--- config.mk ---
export PLATFORM = asap7
export DESIGN_NAME = prbs_lock_check
export DESIGN_NICKNAME = d
export VERILOG_FILES = /design/src/rtl/prbs_pkg.sv /design/src/rtl/prbs_predict.sv /design/src/rtl/prbs_lock_check.sv
export SDC_FILE = /design/constraint.sdc
export NUM_CORES = 1
export LEC_CHECK = 0
export BUFFER_PORTS_ARGS = -buffer_cell BUFx4_ASAP7_75t_R
export CORE_MARGIN = 0.75
export CORE_UTILIZATION = 55
export CORNER = TC
export DETAILED_ROUTE_END_ITERATION = 8
export GPL_TIMING_DRIVEN = 0
export PLACE_DENSITY = 0.76
export SYNTH_ARGS = -nofsm -noshare
export SYNTH_HDL_FRONTEND = slang
export SYNTH_SLANG_ARGS = --single-unit
export TNS_END_PERCENT = 20
--- constraint.sdc ---
# times in ps, capacitances in fF
create_clock -name rx_user_clk_i -period 2220 [get_ports rx_user_clk_i]
set_clock_uncertainty 5 [all_clocks]
set_input_delay 666 -clock rx_user_clk_i [delete_from_list [all_inputs] [get_ports rx_user_clk_i]]
set_output_delay 666 -clock rx_user_clk_i [all_outputs]
set_load 1 [all_outputs]
--- src/rtl/prbs_pkg.sv ---
// Shared PRBS definitions: polynomial selection, tap pairs and checker states.
// Also imported by the companion PRBS generator.
package prbs_pkg;

  localparam int HIST_W = 31;

  typedef enum logic [1:0] {
    PRBS7  = 2'd0,
    PRBS15 = 2'd1,
    PRBS23 = 2'd2,
    PRBS31 = 2'd3
  } prbs_sel_t;

  typedef enum logic [1:0] {
    SEARCH_SEED = 2'd0,
    SEARCH      = 2'd1,
    LOCKED      = 2'd2
  } chk_state_t;

  // Bit n = b[n-N] ^ b[n-M]
  typedef struct packed {
    logic [4:0] n;
    logic [4:0] m;
  } prbs_taps_t;

  function automatic prbs_taps_t prbs_taps(input prbs_sel_t sel);
    prbs_taps_t t;
    case (sel)
      PRBS7:   begin t.n = 5'd7;  t.m = 5'd6;  end
      PRBS15:  begin t.n = 5'd15; t.m = 5'd14; end
      PRBS23:  begin t.n = 5'd23; t.m = 5'd18; end
      default: begin t.n = 5'd31; t.m = 5'd28; end
    endcase
    return t;
  endfunction

endpackage

--- src/rtl/prbs_predict.sv ---
// Combinational word-wide PRBS predictor: extends a 31-bit history by DATA_W
// bits, feeding back either the source bits or its own predictions.
module prbs_predict
  import prbs_pkg::*;
#(
  parameter int DATA_W = 32
) (
  input  logic [HIST_W-1:0] hist_i,
  input  prbs_sel_t         sel_i,
  input  logic [DATA_W-1:0] src_i,
  input  logic              self_run_i,
  output logic [DATA_W-1:0] pred_o,
  output logic [HIST_W-1:0] hist_next_o
);

  localparam prbs_taps_t T7  = prbs_taps(PRBS7);
  localparam prbs_taps_t T15 = prbs_taps(PRBS15);
  localparam prbs_taps_t T23 = prbs_taps(PRBS23);
  localparam prbs_taps_t T31 = prbs_taps(PRBS31);

  // seq[HIST_W-1] is the newest history bit; word bit i lands at HIST_W+i.
  logic [HIST_W+DATA_W-1:0] seq;

  always_comb begin
    seq               = '0;
    seq[HIST_W-1:0]   = hist_i;
    pred_o            = '0;
    for (int i = 0; i < DATA_W; i++) begin
      case (sel_i)
        PRBS7:   pred_o[i] = seq[HIST_W+i-int'(T7.n)]  ^ seq[HIST_W+i-int'(T7.m)];
        PRBS15:  pred_o[i] = seq[HIST_W+i-int'(T15.n)] ^ seq[HIST_W+i-int'(T15.m)];
        PRBS23:  pred_o[i] = seq[HIST_W+i-int'(T23.n)] ^ seq[HIST_W+i-int'(T23.m)];
        default: pred_o[i] = seq[HIST_W+i-int'(T31.n)] ^ seq[HIST_W+i-int'(T31.m)];
      endcase
      seq[HIST_W+i] = self_run_i ? pred_o[i] : src_i[i];
    end
    hist_next_o = seq[HIST_W+DATA_W-1 -: HIST_W];
  end

endmodule

--- src/rtl/prbs_lock_check.sv ---
// Self-synchronising PRBS7/15/23/31 receive checker with saturating error counters.
// Optional PRBS_LOCK_CHECK_INV_EN adds inv_i to check polarity-swapped lanes.
module prbs_lock_check
  import prbs_pkg::*;
#(
  parameter int DATA_W     = 32,
  parameter int LOCK_CNT   = 16,
  parameter int UNLOCK_CNT = 8,
  parameter int ERR_CNT_W  = 32
) (
  input  logic                 rx_user_clk_i,
  input  logic                 rx_user_rst_i,
  input  logic [DATA_W-1:0]    rx_data_i,
  input  logic                 rx_valid_i,
  input  logic [1:0]           prbs_sel_i,
  input  logic                 clr_i,
`ifdef PRBS_LOCK_CHECK_INV_EN
  input  logic                 inv_i,
`endif
  output logic                 locked_o,
  output logic                 err_pulse_o,
  output logic [ERR_CNT_W-1:0] bit_err_cnt_o,
  output logic [ERR_CNT_W-1:0] word_cnt_o
);

  localparam int POP_W  = $clog2(DATA_W + 1);
  localparam int GOOD_W = $clog2(LOCK_CNT + 1);
  localparam int BAD_W  = $clog2(UNLOCK_CNT + 1);
  localparam int SUM_W  = ((ERR_CNT_W > POP_W) ? ERR_CNT_W : POP_W) + 1;
  localparam logic [ERR_CNT_W-1:0] CNT_MAX = '1;

  chk_state_t           state_reg;
  prbs_sel_t            sel_reg;
  logic [HIST_W-1:0]    hist_reg;
  logic [GOOD_W-1:0]    good_cnt_reg;
  logic [BAD_W-1:0]     bad_cnt_reg;
  logic                 locked_reg;
  logic                 err_pulse_reg;
  logic [ERR_CNT_W-1:0] bit_err_reg;
  logic [ERR_CNT_W-1:0] word_cnt_reg;

  logic [DATA_W-1:0]    data_chk;
  logic [DATA_W-1:0]    pred;
  logic [DATA_W-1:0]    err_vec;
  logic [HIST_W-1:0]    hist_next;
  logic [POP_W-1:0]     err_pop;
  logic                 err_any;
  logic                 sel_change;
  logic [SUM_W-1:0]     bit_err_sum;
  logic [ERR_CNT_W-1:0] bit_err_next;
  logic [ERR_CNT_W-1:0] word_cnt_next;

`ifdef PRBS_LOCK_CHECK_INV_EN
  assign data_chk = rx_data_i ^ {DATA_W{inv_i}};
`else
  assign data_chk = rx_data_i;
`endif

  // Locked predictions free-run so a received error never corrupts later words.
  prbs_predict #(
    .DATA_W(DATA_W)
  ) u_predict (
    .hist_i      (hist_reg),
    .sel_i       (sel_reg),
    .src_i       (data_chk),
    .self_run_i  (state_reg == LOCKED),
    .pred_o      (pred),
    .hist_next_o (hist_next)
  );

  generate
    for (genvar gi = 0; gi < DATA_W; gi++) begin : g_err
      assign err_vec[gi] = pred[gi] ^ data_chk[gi];
    end
  endgenerate

  always_comb begin
    err_pop = '0;
    for (int i = 0; i < DATA_W; i++) begin
      err_pop = err_pop + POP_W'(err_vec[i]);
    end
  end

  assign err_any    = |err_vec;
  assign sel_change = (prbs_sel_t'(prbs_sel_i) != sel_reg);

  // Sum is wide enough for both operands so a large popcount clamps instead of wrapping.
  assign bit_err_sum   = SUM_W'(bit_err_reg) + SUM_W'(err_pop);
  assign bit_err_next  = (bit_err_sum > SUM_W'(CNT_MAX)) ? CNT_MAX : bit_err_sum[ERR_CNT_W-1:0];
  assign word_cnt_next = (word_cnt_reg == CNT_MAX) ? CNT_MAX : word_cnt_reg + ERR_CNT_W'(1);

  always_ff @(posedge rx_user_clk_i or posedge rx_user_rst_i) begin
    if (rx_user_rst_i) begin
      state_reg     <= SEARCH_SEED;
      sel_reg       <= PRBS7;
      hist_reg      <= '0;
      good_cnt_reg  <= '0;
      bad_cnt_reg   <= '0;
      locked_reg    <= 1'b0;
      err_pulse_reg <= 1'b0;
      bit_err_reg   <= '0;
      word_cnt_reg  <= '0;
    end else begin
      sel_reg       <= prbs_sel_t'(prbs_sel_i);
      err_pulse_reg <= 1'b0;
      if (sel_change) begin
        state_reg    <= SEARCH_SEED;
        locked_reg   <= 1'b0;
        good_cnt_reg <= '0;
        bad_cnt_reg  <= '0;
      end else if (rx_valid_i) begin
        hist_reg <= hist_next;
        case (state_reg)
          SEARCH_SEED: begin
            good_cnt_reg <= '0;
            state_reg    <= SEARCH;
          end
          SEARCH: begin
            if (err_any) begin
              good_cnt_reg <= '0;
            end else if (good_cnt_reg == GOOD_W'(LOCK_CNT - 1)) begin
              good_cnt_reg <= '0;
              bad_cnt_reg  <= '0;
              locked_reg   <= 1'b1;
              state_reg    <= LOCKED;
            end else begin
              good_cnt_reg <= good_cnt_reg + GOOD_W'(1);
            end
          end
          LOCKED: begin
            word_cnt_reg  <= word_cnt_next;
            bit_err_reg   <= bit_err_next;
            err_pulse_reg <= err_any;
            if (!err_any) begin
              bad_cnt_reg <= '0;
            end else if (bad_cnt_reg == BAD_W'(UNLOCK_CNT - 1)) begin
              bad_cnt_reg <= '0;
              locked_reg  <= 1'b0;
              state_reg   <= SEARCH_SEED;
            end else begin
              bad_cnt_reg <= bad_cnt_reg + BAD_W'(1);
            end
          end
          default: state_reg <= SEARCH_SEED;
        endcase
      end
      // Clear overrides any same-cycle count update.
      if (clr_i) begin
        bit_err_reg  <= '0;
        word_cnt_reg <= '0;
      end
    end
  end

  assign locked_o      = locked_reg;
  assign err_pulse_o   = err_pulse_reg;
  assign bit_err_cnt_o = bit_err_reg;
  assign word_cnt_o    = word_cnt_reg;

endmodule

==> results.md, run 1 <==
- Status: completed
- Placed cells: 1633
- Yosys cell types: 48
- DRC: 0
- Ys async rst share: 100%
- Hold_sp: good_cnt_reg[4]$_DFFE_PP0P_
- Startpoint types: primary input
- Min Tclk post-route: 2080 ps
- CP delay by family, top: adder cells
- Fraction of layout cells with a size suffix above 1: 37.0%
- Htree depth: 3
- Synth-to-Final Area Change: 13.4%
- Global-route wire length before repair: 6240 um
- Max-cap viol count: 0
- Resized Gates After CTS: 0
- Synthesis warning total: 1
- M3 routed WL: 2180 um
- Setup TNS: 0 ps
- Hold Crit Endpoint: good_cnt_reg[4]$_DFFE_PP0P_
- Highest routed layer: M7
- Slowest-stage cell, CP: FAx1
- Cell area after layout: 186 sq um
- DRT iter0 DRCs: 347
- CP Capture Type: register
- Clock latency on the worst-skew pair: 71 ps
- Worst reg-to-reg path cell count: 39
- Final non-filler cell total: 1648
- CP Class: in2reg
- Filler Cell Count: 1620
- Die Span Y: 18.8 um
- Row count: 63
- Flop2flop setup slack: 549 ps
- Area of the die: 352 sq um
- Biggest area consumer among synthesized cells: DFFASRHQNx1
- Total power: 0.523 mW
- Root buffer cell: BUFx4
- Wirelength, routed: 4160 um
- Die width: 18.8 um
- IO Port Bufs: 103
- Number of global-route vias before repair: 11600
- DP Area: 184 sq um
- Antenna diodes: 0
- Clock-pin slew on the worst setup and hold paths: 33 ps
- CTS tree: built
- # hold bufs at CTS: 0
- Final core occ: 63.3%
- Worst VDD drop: 2440 uV
- CTS buffer count: 9
- Max-slew headroom: 68.5%
- Final Max Tran Viols: 0
- Leak: 143 nW
- Seq/Total Area, Yosys: 25.5%
- # IOs: 104
- DR WL M4: 488 um
- Detail Route Antenna Nets: 0
- Actual slew at the worst max-slew pin: 101 ps
- Largest net degree at the start of global routing: 43
- #FFs+latches synth: 110
- # setup viols final: 0
- Worst hold slack: 52.2 ps
- Buf+Inv Stages, Crit Path: 10
- Synth Cell Area: 164 sq um
- DR pass1 iterations: 5
- Hold Path Depth: 1
- Unrepaired setup endpoints after global routing: no
- Via/cell ratio: 8.03
- Mean post-synth cell area: 0.127 sq um
- Final hold vios: 0
- Pwr Density: 2820 mW/mm^2
- Reg2reg start: sel_reg[0]$_DFF_PP0_
- Setup bufs post-CTS: 0
- Share of the synthesized area in the top cell type: 25.5%
- FF-to-FF End: bit_err_cnt_o[11]$_DFFE_PP0P_
- FF/Latch Area: 41.7 sq um
- Area of the multi-input gates: 108 sq um
- Hold WC Path Type: reg2reg
- Global Route Usage Sum: 14.4%
- Commonest non-fill, non-tap cell in the layout: INVx1
- GPL Wtd Cong: 0.661
- Data required, critical path: 2268 ps
- Starting Density: 55.9%
- Dpl ws: 77.0 ps
- Wl on M2: 1370 um
- Arrival time at the worst endpoint: 2129 ps
- F_max: 481 MHz
- HPWL Detailed: 3320 um
- Max incr delay on CP: 81 ps
- Critical path fanouts, max: 10
- Fin nets: 1582
- Final Cycle Share: 93.7%
- PnR worst setup slack: 140 ps
- CTS Sinks: 110
- Synthesized instance count: 1293
- Ys flop type: DFFASRHQNx1
- Avg WL per Cell: 2.52 um
- Core footprint: 293 sq um
- Most frequent cells in the layout: INVx1 (173), BUFx4 (112), DFFASRHQNx1 (110), TIEHIx1 (110), XNOR2x2 (96)
- Synth top area cells: DFFASRHQNx1 (25%), XNOR2x2 (9.4%), XOR2x2 (5.5%)
- Routed via count: 13200
- Global route total overflow: 0
- Maximum clock insertion buffer count: 2
[cells in the mapped netlist, drive strengths merged (4+ instances only)]
| cell type | n |
|---|---|
| AOI21 | 36 |
| NAND2 | 60 |
| MAJ | 9 |
| NOR3 | 7 |
| XNOR2 | 98 |
| AOI211 | 15 |
| AO21 | 95 |
| OA211 | 36 |
| AND3 | 42 |
| AO22 | 5 |
| OR5 | 13 |
| XOR2 | 56 |
| AO221 | 33 |
| OR2 | 31 |
| OR3 | 87 |
| AND4 | 22 |
| AND5 | 12 |
| DFFASRHQN | 110 |
| AO32 | 18 |
| AO211 | 7 |
| NOR2 | 44 |
| FA | 26 |
| INV | 179 |
| OA21 | 37 |
| OR4 | 29 |
| NAND3 | 4 |
| OAI21 | 19 |
| AND2 | 72 |
| BUF | 76 |
[worst register-to-register path: cells and delay by family (launching register included)]
| kind | cells | stage delay (ps) |
|---|---|---|
| adders and majority gates | 10 | 508 |
| and+or+nand+nor | 9 | 423 |
| AOI/OAI and AO/OA | 8 | 310 |
| buffers and inverters | 8 | 186 |
| xor gates and xnor gates | 4 | 163 |
| DFF | 1 | 61 |
[report_power, final]
group	internal (mW)	total, mW	switching (mW)
sequential	0.0433	0.0476	0.00428
combinational	0.235	0.443	0.208
clock	0.0121	0.0325	0.0204
total	0.290	0.523	0.233
[layer usage]
layer	GRT usage [%]	vias to the layer above
M1	-	4737
M2	32.4	7328
M3	31.7	1040
M4	2.28	106
M5	2.90	10
M6	0	10
M7	0.261	-
[layout make-up]
| type | instances | share of cell area (%) |
|---|---|---|
| Buffer | 76 | 3.21 |
| Tie cell | 110 | 2.59 |
| Tap cell | 126 | 1.98 |
| Timing Repair Buffer | 105 | 6.13 |
| Clock buffer | 12 | 0.738 |
| Clock inverter | 3 | 0.385 |
| Sequential cell | 110 | 22.5 |
| Multi-Input combinational cell | 927 | 58.2 |
| Inverter | 179 | 4.27 |
[kinds of logic (layout without fill, tap and decap cells)]
kind of cell	Yosys count	in the layout	synth area share, %
AND/OR/NAND/NOR	423	423	24.2
AO/OA/AOI/OAI	315	315	22.7
adder cells (fa/ha/maj)	35	35	3.96
other	1	110	0.0267
XOR/XNOR	154	154	15.1
flip-flops	110	110	25.5
buffers and inverters	255	375	8.47
[worst max path at each step]
stage / to / cells after the start / slack, ps / from
floorplan: bit_err_cnt_o[11]$_DFFE_PP0P_ / 39 / 217 / rx_data_i[0]
CTS: bit_err_cnt_o[11]$_DFFE_PP0P_ / 40 / 149 / rx_data_i[0]
finish: bit_err_cnt_o[11]$_DFFE_PP0P_ / 39 / 140 / rx_data_i[5]
detailed placement: bit_err_cnt_o[11]$_DFFE_PP0P_ / 40 / 77 / rx_data_i[0]
global route: bit_err_cnt_o[11]$_DFFE_PP0P_ / 37 / 89 / rx_data_i[5]
global placement: bit_err_cnt_o[11]$_DFFE_PP0P_ / 37 / 90 / rx_data_i[5]
Power figures use the tool's default switching activity.
==> run 2, diff against run 1 <==
--- a/config.mk
+++ b/config.mk
@@ -5,12 +5,14 @@
 export SDC_FILE = /design/constraint.sdc
 export NUM_CORES = 1
 export LEC_CHECK = 0
+export ABC_AREA = 1
 export BUFFER_PORTS_ARGS = -buffer_cell BUFx4_ASAP7_75t_R
 export CORE_MARGIN = 0.75
 export CORE_UTILIZATION = 55
 export CORNER = TC
 export DETAILED_ROUTE_END_ITERATION = 8
 export GPL_TIMING_DRIVEN = 0
+export HOLD_SLACK_MARGIN = 8.0
 export PLACE_DENSITY = 0.76
 export SYNTH_ARGS = -nofsm -noshare
 export SYNTH_HDL_FRONTEND = slang
==> run 2 against run 1 <==
Utilization shrank 0.14 points. Non-clock buffer count shrank 15. Combinational power grew 24%. Flip-flop and latch count is the same. Final area shrank 4.3%. Sequential share of layout area grew 1.0 points. Final cell count shrank 0.55%. Synthesized cell count shrank 0.62%. Sequential power grew 4%. Total power grew 20%. Critical endpoint is now bit_err_cnt_o[23]$_DFFE_PP0P_. Largest power group unchanged. Highest routed layer is now M5.
==> results.md, run 2 <==
- Most frequent cells in the layout: INVx1 (214), AO21x1 (148), NOR2x1 (133), NAND2x1 (123), BUFx4 (112)
- Ys async rst share: 100% (unchanged)
- Actual slew at the worst max-slew pin: 103 ps (+2.01 ps)
- HPWL Detailed: 2870 um (-14%)
- Wirelength, routed: 3500 um (-16%)
- FF-to-FF End: bit_err_cnt_o[23]$_DFFE_PP0P_
- CTS tree: built
- Ys flop type: DFFASRHQNx1
- Final non-filler cell total: 1639 (-0.55%)
- Share of the synthesized area in the top cell type: 26.8% (+1.3 points)
- Adder-cell area share of the yosys netlist: 3.49% (-0.47 points)
- Hold WC Path Type: reg2reg
- Synth Cell Area: 156 sq um (-4.8%)
- IO Port Bufs: 103 (unchanged)
- DRT iter0 DRCs: 269 (-22%)
- DRC: 0 (unchanged)
- Starting Density: 55.4% (-0.44 points)
- Data required, critical path: 2265 ps (-4 ps)
- Final Max Tran Viols: 0 (unchanged)
- Routed via count: 11800 (-11%)
- Core footprint: 281 sq um (-4.1%)
- Post-synthesis simple-gate area fraction: 22.7% (-1.5 points)
- Root buffer cell: BUFx4
- Clock latency on the worst-skew pair: 73 ps (about the same)
- Global route total overflow: 0 (unchanged)
- Filler Cell Count: 1582 (-2.3%)
- Biggest area consumer among synthesized cells: DFFASRHQNx1
- Die width: 18.3 um (-2.2%)
- Top cells by count, synth: INVx1 (215), AO21x1 (148), NOR2x1 (133)
- Die Span Y: 18.3 um (-2.2%)
- # IOs: 104 (unchanged)
- Fraction of layout cells with a size suffix above 1: 24.4% (-13 points)
- Min Tclk post-route: 2128 ps (+47.5 ps)
- Largest net degree at the start of global routing: 45 (+4.7%)
- Synth-to-Final Area Change: 14.1%
- Startpoint types: primary input
- Setup bufs post-CTS: 0 (unchanged)
- Commonest non-fill, non-tap cell in the layout: INVx1
- Unrepaired setup endpoints after global routing: no
- DR pass1 iterations: 4 (-1)
- Max incr delay on CP: 82 ps (about the same)
- Via/cell ratio: 7.22 (-10%)
- Final hold vios: 0 (unchanged)
- Worst VDD drop: 4240 uV (+74%)
- Synth top area cells: DFFASRHQNx1 (27%), XOR2x2 (9.6%), AO21x1 (8.3%)
- Arrival time at the worst endpoint: 2173 ps (+44 ps)
- Worst reg-to-reg path cell count: 52 (+33%)
- Flop2flop setup slack: 552 ps (+2 ps)
- Critical path fanouts, max: 10 (unchanged)
- # hold bufs at CTS: 0 (unchanged)
- Hold Crit Endpoint: bad_cnt_reg[3]$_DFFE_PP0P_
- Worst hold slack: 49.7 ps (-2.50 ps)
- Htree depth: 3 (unchanged)
- Row count: 62 (-1.6%)
- Global-route wire length before repair: 5470 um (-12%)
- Top-count cell post-synth: INVx1
- Hold Path Depth: 1 (unchanged)
- Leak: 137 nW (-4.4%)
- #FFs+latches synth: 110 (unchanged)
- Largest family of logic cells by synthesized area: compound AO/OA/AOI/OAI gates
- Mean post-synth cell area: 0.121 sq um (-4.2%)
- Fin nets: 1574 (-0.51%)
- Reg2reg start: sel_reg[1]$_DFF_PP0_
- # setup viols final: 0 (unchanged)
- Area of the die: 336 sq um (-4.4%)
- Status: completed
- Resized Gates After CTS: 0 (unchanged)
- Slowest-stage cell, CP: FAx1
- Setup TNS: 0 ps (unchanged)
- Max-slew headroom: 67.9% (-0.63 points)
- F_max: 470 MHz (-2.2%)
- Pwr Density: 3540 mW/mm^2 (+26%)
- Clock-pin slew on the worst setup and hold paths: 33 ps (about the same)
- Synthesis warning total: 1 (unchanged)
- Avg WL per Cell: 2.14 um (-15%)
- Synthesized instance count: 1285 (-0.62%)
- Seq/Total Area, Yosys: 26.8% (+1.3 points)
- Number of global-route vias before repair: 10400 (-9.7%)
- CP Capture Type: register
- CTS Sinks: 110 (unchanged)
- GPL Wtd Cong: 0.614 (-7.2%)
- CP Class: in2reg
- Worst path most repeated cell: INVx1
- Detail Route Antenna Nets: 0 (unchanged)
- Final Cycle Share: 95.9% (+2.1 points)
- Maximum clock insertion buffer count: 2 (unchanged)
- Compound-gate portion of the synthesized area: 25.5% (+2.8 points)
- Placed cells: 1623 (-0.61%)
- Max-cap viol count: 0 (unchanged)
- Hold_sp: bad_cnt_reg[3]$_DFFE_PP0P_
- XOR/XNOR share of the synthesized area: 11.7% (-3.4 points)
- Global Route Usage Sum: 12.7% (-1.6 points)
- Antenna diodes: 0 (unchanged)
- Yosys cell types: 41 (-15%)
- CTS buffer count: 9 (unchanged)
run 2: worst max-delay path by stage:
stage                             from                            end  slack [ps]  cells after the start
after global routing      rx_data_i[0]  bit_err_cnt_o[23]$_DFFE_PP0P_          24                     51
final                     rx_data_i[0]  bit_err_cnt_o[23]$_DFFE_PP0P_          92                     51
after global placement    rx_data_i[0]  bit_err_cnt_o[27]$_DFFE_PP0P_          27                     51
after CTS                 rx_data_i[0]  bit_err_cnt_o[27]$_DFFE_PP0P_         100                     51
after floorplan           rx_data_i[0]  bit_err_cnt_o[27]$_DFFE_PP0P_         192                     50
after detailed placement  rx_data_i[0]  bit_err_cnt_o[23]$_DFFE_PP0P_          24                     51
run 2: worst max-delay path: cells and delay by family:
| family | cells | cell delay, ps |
|---|---|---|
| AO/OA/AOI/OAI | 11 | 272 |
| buffers and inverters | 12 | 263 |
| adder cells (fa/ha/maj) | 9 | 449 |
| XOR/XNOR | 4 | 155 |
| AND/OR/NAND/NOR | 15 | 352 |
run 2: final cells by class:
| type | instances | area [sq um] | area share (%) |
|---|---|---|---|
| Clock inverter | 6 | 1.01 | 0.566 |
| Timing Repair Buffer | 105 | 11.4 | 6.41 |
| Tap cell | 124 | 3.62 | 2.03 |
| Inverter | 223 | 9.93 | 5.59 |
| Sequential cell | 110 | 41.7 | 23.5 |
| Clock buffer | 10 | 1.09 | 0.615 |
| Buffer | 61 | 5.35 | 3.01 |
| Multi-Input combinational cell | 890 | 98.8 | 55.6 |
| Tie cell | 110 | 4.81 | 2.71 |
run 2: cells by family after synthesis:
family,after synthesis
AO/OA/AOI/OAI,367
adder cells (fa/ha/maj),27
AND/OR/NAND/NOR,383
flip-flops,110
buffers and inverters,284
XOR/XNOR,113
other,1
run 2: power by group:
group	internal [mW]	switching (mW)	leakage, nW
combinational	0.263	0.285	119
sequential	0.0449	0.00453	16.5
clock	0.0107	0.0216	2.10
run 2: per-stage QoR:
stage / util, % / cell area, sq um / power [mW] / worst slack (ps)
5_1_grt: 63.2 / 178 / 0.661 / 24.2
3_3_place_gp: 62.1 / 175 / 0.596 / 27.3
2_1_floorplan: - / 161 / 0.559 / 192
3_5_place_dp: 62.5 / 176 / 0.599 / 24.3
4_1_cts: 63.2 / 178 / 0.632 / 100
6_report: 63.2 / 178 / 0.630 / 92.1
run 2: layer usage:
metal / vias up / GRT usage (%) / wire length (um)
M6: 0 / 0 / 0
M7: - / 0 / 0
M3: 805 / 26.1 / 1740
M2: 6558 / 31.4 / 1320
M4: 56 / 2.64 / 390
M5: 0 / 1.97 / 48
M1: 4413 / - / -
==> run 3, diff against run 2 <==
--- a/config.mk
+++ b/config.mk
@@ -7,6 +7,7 @@
 export LEC_CHECK = 0
 export ABC_AREA = 1
 export BUFFER_PORTS_ARGS = -buffer_cell BUFx4_ASAP7_75t_R
+export CORE_ASPECT_RATIO = 0.5
 export CORE_MARGIN = 0.75
 export CORE_UTILIZATION = 55
 export CORNER = TC
==> run 3 against run 2 <==
Largest cell class unchanged. Sequential power is essentially flat. Final cell count fell by 2.3%. Via count is 1.2% higher. Setup slack worse by 16 ps. Critical endpoint is now bit_err_cnt_o[0]$_DFFE_PP0P_. Worst hold slack gained 2.2 ps. Wire length is 0.60% lower. Final area hardly changed.
==> results.md, run 3 (same netlist as run 2, synthesis figures left out) <==
- Final Cycle Share: 96.6% (+0.74 points)
- Root buffer cell: BUFx8
- Starting Density: 56.5% (+1.1 points)
- # setup viols final: 0 (unchanged)
- Core footprint: 276 sq um (-1.9%)
- Die width: 25.3 um (+38%)
- Actual slew at the worst max-slew pin: 104 ps (+1.16 ps)
- Most frequent cells in the layout: INVx1 (214), AO21x1 (148), NOR2x1 (133), NAND2x1 (123)
- Number of global-route vias before repair: 10600 (+1.7%)
- CP delay by family, top: adder cells
- Arrival time at the worst endpoint: 2177 ps (+5 ps)
- Final hold vios: 0 (unchanged)
- DRC: 0 (unchanged)
- Worst VDD drop: 5760 uV (+36%)
- GPL Wtd Cong: 0.622 (+1.4%)
- Leak: 139 nW (+1.1%)
- Startpoint types: primary input
- Final Max Tran Viols: 0 (unchanged)
- Fin nets: 1575 (+0.064%)
- CTS buffer count: 9 (unchanged)
- # IOs: 104 (unchanged)
- Min Tclk post-route: 2144 ps (+16.4 ps)
- IO Port Bufs: 103 (unchanged)
- Clock-pin slew on the worst setup and hold paths: 21 ps (-12 ps)
- Setup bufs post-CTS: 0 (unchanged)
- Max-cap viol count: 0 (unchanged)
- Wirelength, routed: 3480 um (-0.60%)
- Fraction of layout cells with a size suffix above 1: 24.5% (+0.050 points)
- CTS tree: built
- Avg WL per Cell: 2.17 um (+1.7%)
- Critical path fanouts, max: 10 (unchanged)
- Largest net degree at the start of global routing: 33 (-27%)
- HPWL Detailed: 2830 um (-1.4%)
- Row count: 43 (-31%)
- DP Area: 175 sq um (-0.58%)
- Commonest non-fill, non-tap cell in the layout: INVx1
- Filler Cell Count: 1552 (-1.9%)
- Clock latency on the worst-skew pair: 61 ps (-12 ps)
- Buf+Inv Stages, Crit Path: 12 (unchanged)
- Data required, critical path: 2253 ps (-12 ps)
- Global-route wire length before repair: 5480 um (+0.24%)
- Slowest-stage cell, CP: FAx1
- CP Class: in2reg
- Resized Gates After CTS: 0 (unchanged)
- Antenna diodes: 0 (unchanged)
- # hold bufs at CTS: 0 (unchanged)
- Detail Route Antenna Nets: 0 (unchanged)
- CTS Sinks: 110 (unchanged)
- Synth-to-Final Area Change: 14.1% (about the same)
- Routed via count: 12000 (+1.2%)
- F_max: 466 MHz (-0.77%)
- Global Route Usage Sum: 12.6% (-0.092 points)
- Max-slew headroom: 67.5% (-0.36 points)
- Global route total overflow: 0 (unchanged)
- Maximum clock insertion buffer count: 2 (unchanged)
- DR pass1 iterations: 4 (unchanged)
- DRT iter0 DRCs: 263 (-2.2%)
- Status: completed
- Hold WC Path Type: reg2reg
- Max incr delay on CP: 82 ps (about the same)
- Pwr Density: 3600 mW/mm^2 (+1.7%)
- Die Span Y: 13.4 um (-27%)
- Setup TNS: 0 ps (unchanged)
- Area of the die: 339 sq um (+0.91%)
- Worst path most repeated cell: INVx1
- Cell area after layout: 178 sq um (about the same)
- Htree depth: 3 (unchanged)
- Via/cell ratio: 7.47 (+3.5%)
- CP Capture Type: register
- Unrepaired setup endpoints after global routing: no
## run 3: area by class of cell
type / instances / area [sq um] / share of cell area [%]
Multi-Input combinational cell: 890 / 98.8 / 55.6
Timing Repair Buffer: 106 / 11.5 / 6.45
Tie cell: 110 / 4.81 / 2.71
Tap cell: 86 / 2.51 / 1.41
Buffer: 61 / 5.35 / 3.01
Clock buffer: 13 / 2.20 / 1.24
Sequential cell: 110 / 41.7 / 23.5
Clock inverter: 3 / 1.02 / 0.574
Inverter: 223 / 9.93 / 5.58
## run 3: power breakdown
group / internal [mW] / leakage [nW] / switching [mW]
logic: 0.263 / 119 / 0.286
clock network: 0.0204 / 3.50 / 0.0222
registers: 0.0451 / 16.5 / 0.00431
## run 3: layer usage
layer / track usage [%] / wire length, um
M2: 30.2 / 1280
M3: 26.2 / 1760
M4: 2.60 / 361
M5: 2.30 / 87
M6: 0 / 2
M7: 0 / 0
## run 3: worst paths after layout
path	slack, ps	depth (start not counted)	end	startpoint
max in group asynchronous	1480	4	bit_err_cnt_o[22]$_DFFE_PP0P_	rx_user_rst_i
worst min-delay path	52	1	bad_cnt_reg[3]$_DFFE_PP0P_	bad_cnt_reg[3]$_DFFE_PP0P_
worst max register to register	539	52	bit_err_cnt_o[27]$_DFFE_PP0P_	sel_reg[1]$_DFF_PP0_
worst min register to register	52	1	bad_cnt_reg[3]$_DFFE_PP0P_	bad_cnt_reg[3]$_DFFE_PP0P_
worst max-delay path	76	51	bit_err_cnt_o[0]$_DFFE_PP0P_	rx_data_i[0]
min in group asynchronous	619	2	bit_err_cnt_o[0]$_DFFE_PP0P_	rx_user_rst_i
## run 3: per-stage QoR
step	util, %	setup WS [ps]	power [mW]	instances	hold WS (ps)
final	64.5	75.6	0.641	1602	51.9
after global routing	64.5	9.50	0.671	1602	54.0
after CTS	64.5	82.0	0.642	1602	51.4
after detailed placement	63.3	21.6	0.600	1586	50.5
after global placement	62.9	28.0	0.594	1583	51.5
after floorplan	-	192	0.559	1394	48.1
